`src/rtl/genius_sequence_player.sv`:
```
// Plays back up to 16 captured two-bit symbols on a one-hot LED display, lighting each
// symbol for ON_TICKS cycles followed by an OFF_TICKS dark gap. All outputs are registered.
module genius_sequence_player #(
  parameter int unsigned ON_TICKS  = 25000000,
  parameter int unsigned OFF_TICKS = 12500000
) (
  input  logic        clock,
  input  logic        reset,
  input  logic        start,
  input  logic [4:0]  length,
  input  logic [31:0] seq_flat,
  output logic [2:0]  leds,
  output logic [3:0]  step,
  output logic        busy,
  output logic        done,
  output logic        bad_symbol
);

  localparam int unsigned MaxTicks  = (ON_TICKS > OFF_TICKS) ? ON_TICKS : OFF_TICKS;
  localparam int unsigned TickWidth = $clog2(MaxTicks + 1);

  localparam logic [TickWidth-1:0] OnLast  = TickWidth'(ON_TICKS - 1);
  localparam logic [TickWidth-1:0] OffLast = TickWidth'(OFF_TICKS - 1);

  localparam logic [1:0] StIdle   = 2'd0;
  localparam logic [1:0] StOn     = 2'd1;
  localparam logic [1:0] StOff    = 2'd2;
  localparam logic [1:0] StFinish = 2'd3;

  logic [1:0]           state_q, state_d;
  logic [31:0]          shadow_q, shadow_d;
  logic [4:0]           count_q, count_d;
  logic [3:0]           step_q, step_d;
  logic [TickWidth-1:0] tick_q, tick_d;
  logic [2:0]           leds_q, leds_d;
  logic                 busy_q, busy_d;
  logic                 done_q, done_d;
  logic                 bad_q, bad_d;
  logic [1:0]           symbol_d;

  // Next-state control: sequencing of steps and tick timing.
  always_comb begin
    state_d  = state_q;
    shadow_d = shadow_q;
    count_d  = count_q;
    step_d   = step_q;
    tick_d   = tick_q;
    bad_d    = bad_q;

    case (state_q)
      StIdle: begin
        if (start) begin
          shadow_d = seq_flat;
          count_d  = (length > 5'd16) ? 5'd16 : length;
          step_d   = 4'd0;
          tick_d   = '0;
          bad_d    = 1'b0;
          state_d  = (length != 5'd0) ? StOn : StFinish;
        end
      end
      StOn: begin
        if (tick_q == OnLast) begin
          tick_d  = '0;
          state_d = StOff;
        end else begin
          tick_d = tick_q + 1'b1;
        end
      end
      StOff: begin
        if (tick_q == OffLast) begin
          tick_d = '0;
          if (({1'b0, step_q} + 5'd1) < count_q) begin
            step_d  = step_q + 4'd1;
            state_d = StOn;
          end else begin
            state_d = StFinish;
          end
        end else begin
          tick_d = tick_q + 1'b1;
        end
      end
      StFinish: state_d = StIdle;
      default:  state_d = StIdle;
    endcase
  end

  // Outputs are derived from the next state so that registered outputs line up with it.
  always_comb begin
    symbol_d = shadow_d[{step_d, 1'b0} +: 2];
    busy_d   = (state_d == StOn) || (state_d == StOff);
    done_d   = (state_d == StFinish);
    leds_d   = 3'b000;
    if (state_d == StOn) begin
      case (symbol_d)
        2'd0:    leds_d = 3'b001;
        2'd1:    leds_d = 3'b010;
        2'd2:    leds_d = 3'b100;
        default: leds_d = 3'b000;
      endcase
    end
  end

  always_ff @(posedge clock or posedge reset) begin
    if (reset) begin
      state_q  <= StIdle;
      shadow_q <= '0;
      count_q  <= '0;
      step_q   <= '0;
      tick_q   <= '0;
      leds_q   <= '0;
      busy_q   <= 1'b0;
      done_q   <= 1'b0;
      bad_q    <= 1'b0;
    end else begin
      state_q  <= state_d;
      shadow_q <= shadow_d;
      count_q  <= count_d;
      step_q   <= step_d;
      tick_q   <= tick_d;
      leds_q   <= leds_d;
      busy_q   <= busy_d;
      done_q   <= done_d;
      bad_q    <= bad_d | ((state_d == StOn) && (symbol_d == 2'd3));
    end
  end

  assign leds       = leds_q;
  assign step       = step_q;
  assign busy       = busy_q;
  assign done       = done_q;
  assign bad_symbol = bad_q;

endmodule

```
`config.mk`:
```
export PLATFORM = ihp-sg13g2
export DESIGN_NAME = genius_sequence_player
export DESIGN_NICKNAME = d
export VERILOG_FILES = /design/src/rtl/genius_sequence_player.sv
export SDC_FILE = /design/constraint.sdc
export NUM_CORES = 1
export LEC_CHECK = 0
export BUFFER_PORTS_ARGS = -buffer_cell sg13g2_buf_2
export CAP_MARGIN = 20
export CELL_PAD_IN_SITES_DETAIL_PLACEMENT = 0
export CELL_PAD_IN_SITES_GLOBAL_PLACEMENT = 1
export CORE_AREA = 24 24 169 172
export CTS_BUF_LIST = sg13g2_buf_8
export DETAILED_ROUTE_END_ITERATION = 7
export DIE_AREA = 0 0 193 196
export HOLD_SLACK_MARGIN = 0.03
export PLACE_DENSITY_LB_ADDON = 0.3
export SYNTH_ARGS = -nofsm -noshare
export SYNTH_HDL_FRONTEND = slang
export SYNTH_SLANG_ARGS = --single-unit
```
`constraint.sdc`:
```
create_clock -name clock -period 3.3 [get_ports clock]
set_input_delay 0.33 -clock clock [delete_from_list [all_inputs] [get_ports clock]]
set_output_delay 0.33 -clock clock [all_outputs]
set_load 0.05 [all_outputs]
```
==> summary.md, run 1 <==
| Metric | Value |
|---|---|
| Outcome | finished, violations left |
| Failing checks | max-fanout violations |
| Clock Latency Late Sink | 230 ps |
| Leakage | 841.4 nW |
| TritonRoute pass-1 iters | 4 |
| DR vias/cell | 6.242 |
| Gate power share | 22.4% |
| # IOs | 50 |
| Cell-internal power | 2.336 mW |
| CTS Sinks | 74 |
| RR Startpoint | tick_q[0] |
| Tot GR Track Use | 4.883% |
| RSZ-0062 raised after global routing | false |
| Clock slew at reported path FFs | 30 ps |
| Hpwl dp | 10.37 mm |
| First-pass GRT wire length | 20.97 mm |
| # port buffers | 49 |
| Worst setup path start | tick_q[0] |
| #FFs+latches synth | 74 |
| Final non-filler cell total | 471 |
| CTS resizes | 0 |
| Placed cell area | 7577 um^2 |
| Design area | 8011 um^2 |
| Setup TNS | 0 ps |
| Setup repair bufs after CTS | 0 |
| Die Area | 37830 um^2 |
| Fraction of layout cells with a size suffix above 1 | 16.56% |
| Vias in the first global route | 3187 |
| Tapcells | 0 |
| Hold Slack | 284.5 ps |
| Main synth FF type | dfrbpq_1 |
| Psw | 0.6822 mW |
| Syn_area_per_cell | 18.30 um^2 |
| # fillers | 1315 |
| Metal2 WL | 7.241 mm |
| Starting DRT DRC Count | 137 |
| Max-cap violations | 0 |
| Worst slack at placement | 817.3 ps |
| Cts bufs inserted | 17 |
| Worst VDD drop | 5.419 mV |
| Clk root buf | buf_8 |
| Gr ovfl total | 0 |
| Slew Limit Fails | 0 |
| NumNets Final | 507 |
| Core area | 20820 um^2 |
| Die width | 193 um |
| Max Fclk | 408.7 MHz |
| Initial antenna violation count | 0 |
| CP Max Fanout | 8 |
| # diodes | 0 |
| Post-CTS Hold Buffers | 0 |
| Tightest Pin Transition | 340.1 ps |
| Final worst path period share | 74.14% |
| Seq/Total Area, Yosys | 50.14% |
| Hold path start | count_q[1] |
| Die height | 196 um |
| Count of final setup violators | 0 |
| Starting Density | 34.72% |
| Final GP Congestion | 0.4919 |
| WS Path Type | reg -> reg |
| Cell count after synthesis | 395 |
| Max-fanout violation count | 1 |
| Crit end category | flip-flop |
| Synth Cell Area | 7230 um^2 |
| Highest Signal Layer | Metal4 |
| Clock share of power | 20.8% |
| Slew headroom | 86.43% |
| Cell count after placement | 448 |
| Final WL | 13.20 mm |
| Largest net degree at the start of global routing | 17 |
| Yosys warnings | 1 |
| CTS H-tree depth | 4 |
| Area Growth Syn to Fin | 10.79% |
| Hold WC Path Type | reg -> reg |
| Post-route ant nets | 0 |
| Fin crit period | 2446 ps |
| Utilization after layout | 38.47% |
| Sw frac | 22.60% |
| Metal3 WL post-DR | 5.842 mm |
| Drc violations | 0 |
| Power Total | 3.019 mW |
| CTS tree | built |
| Syn nets | 435 |
| Rows | 38 |
| Reg power frac | 56.8% |
| Fin. Hold Viols | 0 |
| Clock tree buffer depth | 2 |
| WL Metal4 | 116 um |
| Vias post-DR | 2940 |
| Critical path data required time | 3400 ps |
| DR WL/cell | 28.03 um |
| Power density over cell area | 376.9 nW/um^2 |
| Startpoint types | flip-flop |
| Setup ws final | 853.5 ps |
| Final clock skew | 6.895 ps |
| Critical path arrival | 2540 ps |
| Library cells used by synthesis | 39 |
## layer usage
layer,global-route usage (%),up-vias
Metal5,0,-
Metal2,11.85,1328
Metal4,0,0
Metal3,8.039,18
Metal1,-,1594
## cell usage after synthesis, types with 6 or more instances
cell | number | area [um^2]
and4_1 | 6 | 87.09
nor2b_1 | 6 | 54.43
inv_1 | 9 | 48.99
nand4_1 | 10 | 108.9
nor2_1 | 35 | 254.0
a21o_1 | 10 | 127.0
nand3b_1 | 9 | 114.3
xor2_1 | 10 | 145.2
a221oi_1 | 6 | 87.09
and2_1 | 10 | 90.72
nand3_1 | 16 | 145.2
dfrbpq_1 | 74 | 3625
nand2b_1 | 11 | 99.79
o21ai_1 | 26 | 235.9
buf_1 | 13 | 94.35
nand2_1 | 30 | 217.7
a21oi_1 | 19 | 172.4
mux2_1 | 34 | 616.9
## sequential cells by signal, summed over array words and instances (netlist names), 2 cells and up
name and cells:
shadow_q 32, tick_q 25, count_q 5, step 4, leds 3, state_q 2
## cells in the final DEF (no fill, tap or decap), types with 9 or more instances in the layout
cell type	instances
nand3_1	16
and2_1	10
xor2_1	10
nand3b_1	9
nand2_1	30
buf_8	17
a21oi_1	19
nand4_1	10
o21ai_1	26
nor2_1	35
a21o_1	10
buf_2	49
inv_1	15
dfrbpq_1	74
nand2b_1	11
mux2_1	34
buf_1	32
## cell type report
type	instances	area [um^2]	share of cell area (%)
repair buffers	81	676.8	8.448
clock inverters	6	32.66	0.4077
flip-flops and latches	74	3625	45.25
inverters	10	59.88	0.7475
multi-input cells	283	3215	40.14
clock buffers	17	401.0	5.006
## worst paths after layout
| kind | end | slack (ps) | depth (start not counted) |
|---|---|---|---|
| min reg2reg | count_q[1] | 280 | 2 |
| min in group asynchronous | leds[0] | 400 | 2 |
| max reg2reg | bad_symbol | 850 | 13 |
| min | count_q[1] | 280 | 2 |
| max in group asynchronous | tick_q[2] | 2140 | 5 |
| max | bad_symbol | 850 | 13 |
## power by group through the flow
stage                     Combinational, mW  Sequential [mW]  Clock, mW
after floorplan                       0.497             1.74          0
after global placement                0.687             1.72          0
after detailed placement              0.682             1.73          0
after CTS                             0.689             1.72      0.642
after global routing                  0.758             1.74      0.677
final                                 0.678             1.71      0.627
## logic make-up (layout without fill, tap and decap cells)
logic type                Yosys count  count (layout)  share of synthesized area (%)
AOI/OAI and AO/OA                  65              65                          9.258
xor gates and xnor gates           15              15                          3.011
buffers and inverters              38             114                          5.395
DFF                                74              74                          50.14
muxes                              39              39                          11.17
and+or+nand+nor                   164             164                          21.03
## critical path, cell delays in order (launching register included)
cell and delay [ps]:
dfrbpq_1 210, and3_2 170, nand3_1 200, nor4_2 270
buf_1 180, a21oi_1 80, a221oi_1 200, buf_1 210
buf_1 180, a21o_1 140, nand4_1 100, and4_1 120
mux2_1 140, o21ai_1 90
Note: power is estimated with default switching activity, not from simulation.
==> inputs of run 2 (changes only) <==
- ABC_AREA: unset -> 1
- CORE_AREA: 24 24 169 172 -> 24 24 168 171
- DIE_AREA: 0 0 193 196 -> 0 0 192 195
- clock period: 3.3 -> 2.5 ns (I/O delays scaled with it)
==> summary.md, run 2 <==
| Metric | Value |
|---|---|
| Outcome | finished, violations left |
| Failing checks | max-fanout violations |
| Crit path cell chain | nand2_2 > nor2_2 > nand2_2 > nor2_2 > inv_1 > nor3_1 > nand3_1 > nor2b_1 > nand3_1 > nand2_1 > buf_1 > nand2_1 > nand3_1 > nand3_1 > nand3_1 > nand2_1 > nand3_1 > nand2_1 |
| Worst VDD drop | 25.05 mV (+360%) |
| Die Area | 37440 um^2 (-1.0%) |
| Setup TNS | 0 ps (unchanged) |
| Vias in the first global route | 3345 (+5.0%) |
| Slew Limit Fails | 0 (unchanged) |
| Tot GR Track Use | 5.168% (+0.28 points) |
| Die width | 192 um (-0.52%) |
| Syn nets | 532 (+22%) |
| WP buf/inv | 2 (-1) |
| Crit end category | flip-flop |
| Die height | 195 um (-0.51%) |
| Starting Density | 34.33% (-0.39 points) |
| Gate power share | 22.9% (+0.5 points) |
| CTS H-tree depth | 4 (unchanged) |
| Hold Crit Depth | 3 (+1) |
| Tightest Pin Transition | 309.6 ps (-30.52 ps) |
| NumNets Final | 618 (+22%) |
| Drc violations | 0 (unchanged) |
| Final worst path period share | 89.93% (+16 points) |
| Fin crit period | 2248 ps (-198.3 ps) |
| Count of final setup violators | 0 (unchanged) |
| Starting DRT DRC Count | 133 (-2.9%) |
| RSZ-0062 raised after global routing | false |
| Tapcells | 0 (unchanged) |
| Vias post-DR | 3364 (+14%) |
| CTS Sinks | 74 (unchanged) |
| Power density over cell area | 487.8 nW/um^2 (+29%) |
| # IOs | 50 (unchanged) |
| Clock tree buffer depth | 2 (unchanged) |
| Cell-internal power | 2.960 mW (+27%) |
| Hold path start | length[3] |
| Sw frac | 24.80% (+2.2 points) |
| Clock share of power | 21.2% (+0.4 points) |
| Core area | 20680 um^2 (-0.66%) |
| Most frequent cell after synthesis | inv_1 |
| CP most frequent cell | nand3_1 |
| Syn_area_per_cell | 14.43 um^2 (-21%) |
| Cell count after synthesis | 492 (+25%) |
| Critical Path Slowest Stage Cell | dfrbpq_1 |
| Crit path largest cell delay | 210 ps (-60 ps) |
| Top post-synthesis cells by area | dfrbpq_1 (51%), nand3_1 (7.8%), o21ai_1 (6.6%), nand2_1 (6.3%), inv_1 (5.7%) |
| TritonRoute pass-1 iters | 4 (unchanged) |
| Hpwl dp | 11.14 mm (+7.4%) |
| Reg-to-Reg End | bad_symbol |
| Fraction of layout cells with a size suffix above 1 | 17.18% (+0.62 points) |
| Largest net degree at the start of global routing | 17 (unchanged) |
| Biggest regs | shadow_q: 32 flops, tick_q: 25 flops, count_q: 5 flops |
| CP Max Fanout | 8 (unchanged) |
| Leakage | 820.7 nW (-2.5%) |
| Fin. Hold Viols | 0 (unchanged) |
| DR WL/cell | 23.93 um (-15%) |
| Psw | 0.9763 mW (+43%) |
| Final clock skew | 7.177 ps (+0.2822 ps) |
| Placed cell area | 7637 um^2 (+0.79%) |
| Max Fclk | 444.8 MHz (+8.8%) |
| Max-fanout violation count | 1 (unchanged) |
| WS Path Type | reg -> reg |
| Power Total | 3.937 mW (+30%) |
| Startpoint types | flip-flop |
| Setup repair bufs after CTS | 0 (unchanged) |
| RR Startpoint | tick_q[0] |
| Largest reg by FF count | shadow_q |
| Final GP Congestion | 0.4809 (-2.2%) |
| #FFs+latches synth | 74 (unchanged) |
| Post-CTS Hold Buffers | 0 (unchanged) |
| Final WL | 13.93 mm (+5.5%) |
| Cts bufs inserted | 17 (unchanged) |
| R2r setup slk | 250 ps (-600 ps) |
| Design area | 8070 um^2 (+0.75%) |
| Commonest non-fill, non-tap cell in the layout | inv_1 |
| Clock Latency Late Sink | 230 ps (about the same) |
| First-pass GRT wire length | 21.82 mm (+4.1%) |
| Clock slew at reported path FFs | 30 ps (about the same) |
| Max FFs per register | 32 (unchanged) |
| # fillers | 1344 (+2.2%) |
| Library cells used by synthesis | 28 (-28%) |
| Clk root buf | buf_8 |
| Crit path max-delay family | simple AND/OR/NAND/NOR gates |
| Yosys warnings | 1 (unchanged) |
| CTS tree | built |
| Critical path data required time | 2610 ps (-790 ps) |
| Slew headroom | 87.65% (+1.2 points) |
| Reg power frac | 55.8% (-1.0 points) |
| Min-Delay Endpoint | count_q[3] |
| Seq/Total Area, Yosys | 51.05% (+0.91 points) |
| Post-route ant nets | 0 (unchanged) |
| Gr ovfl total | 0 (unchanged) |
| Max-cap violations | 0 (unchanged) |
| Initial antenna violation count | 0 (unchanged) |
| Critical path arrival | 2360 ps (-180 ps) |
| Most frequent cells in the layout | inv_1 (81), dfrbpq_1 (74), nand2_1 (62), nand3_1 (61), buf_2 (53) |
| Post-synth top area share | 51.05% (+0.91 points) |
| Yosys top cell by area | dfrbpq_1 |
| Rows | 38 (unchanged) |
| Hold WC Path Type | in -> reg |
| # diodes | 0 (unchanged) |
| DR vias/cell | 5.780 (-7.4%) |
| # port buffers | 49 (unchanged) |
| Area Growth Syn to Fin | 13.64% |
| Main synth FF type | dfrbpq_1 |
| Most frequent cells after synthesis | inv_1 (75), dfrbpq_1 (74), nand2_1 (62), nand3_1 (61), o21ai_1 (52) |
| FF-to-FF path depth | 18 (+5) |
| CTS resizes | 0 (unchanged) |
| Synth Cell Area | 7102 um^2 (-1.8%) |
==> run 2: cell count changes in the layout (fill, tap and decap cells not counted), sizes merged, moves of 10 or more <==
cell / before / now
inv: 16 / 89
nand3: 16 / 61
nand2: 32 / 71
mux2: 34 / 1
o21ai: 26 / 52
nand2b: 11 / 35
nor3: 5 / 17
and2: 11 / 0
xor2: 10 / 0
==> run 2: logic make-up after synthesis <==
kind of cell,share of synthesized area (%)
AND/OR/NAND/NOR,29.56
XOR/XNOR,0.6132
buffers and inverters,9.223
multiplexers,0.2555
AO/OA/AOI/OAI,9.298
flip-flops,51.05
==> run 2: area by class of cell <==
type,instances,area [um^2],area share [%]
Timing Repair Buffer,84,713.1,8.835
Clock buffer,17,401.0,4.969
Sequential cell,74,3625,44.92
Clock inverter,6,32.66,0.4047
Multi-Input combinational cell,318,2821,34.96
Inverter,83,477.2,5.913
==> run 2: per-layer routing <==
metal | track usage (%) | up-vias | share of wire (%) | routed length (um)
Metal1 | - | 1813 | - | -
Metal5 | 0 | - | 0.086 | 12
Metal2 | 13.38 | 1479 | 57 | 7877
Metal4 | 0 | 6 | 1.7 | 233
Metal3 | 7.831 | 66 | 42 | 5806
==> run 2: worst register-to-register path, delay by kind of cell (launching register included) <==
| kind | cells | stage delay [ps] |
|---|---|---|
| simple gates | 16 | 1680 |
| flops | 1 | 210 |
| buf+inv | 2 | 270 |
==> run 2: how the worst max path moves through the flow <==
stage | from | end | slack [ps] | depth (start not counted)
global route | tick_q[0] | bad_symbol | 50 | 18
global placement | step[1] | bad_symbol | 420 | 19
finish | tick_q[0] | bad_symbol | 250 | 18
detailed placement | tick_q[0] | bad_symbol | 290 | 18
floorplan | step[0] | bad_symbol | 570 | 21
CTS | tick_q[0] | bad_symbol | 280 | 18
==> run 2: stage by stage <==
stage                     hold slack [ps]  setup WS [ps]  instances  util [%]
after detailed placement            288.8          288.1        559     36.92
after global routing                187.7          45.36        582     39.02
after floorplan                     275.0          574.7        492         -
after global placement              288.5          421.4        559     36.92
final                               196.5          251.8        582     39.02
after CTS                           182.5          280.3        582     39.02
==> run 2: power groups by stage <==
| stage | clock, mW | combinational (mW) | sequential, mW |
|---|---|---|---|
| floorplan | 0 | 0.627 | 2.23 |
| global placement | 0 | 0.902 | 2.21 |
| detailed placement | 0 | 0.907 | 2.21 |
| CTS | 0.856 | 0.914 | 2.20 |
| global route | 0.906 | 1.03 | 2.22 |
| finish | 0.836 | 0.903 | 2.20 |
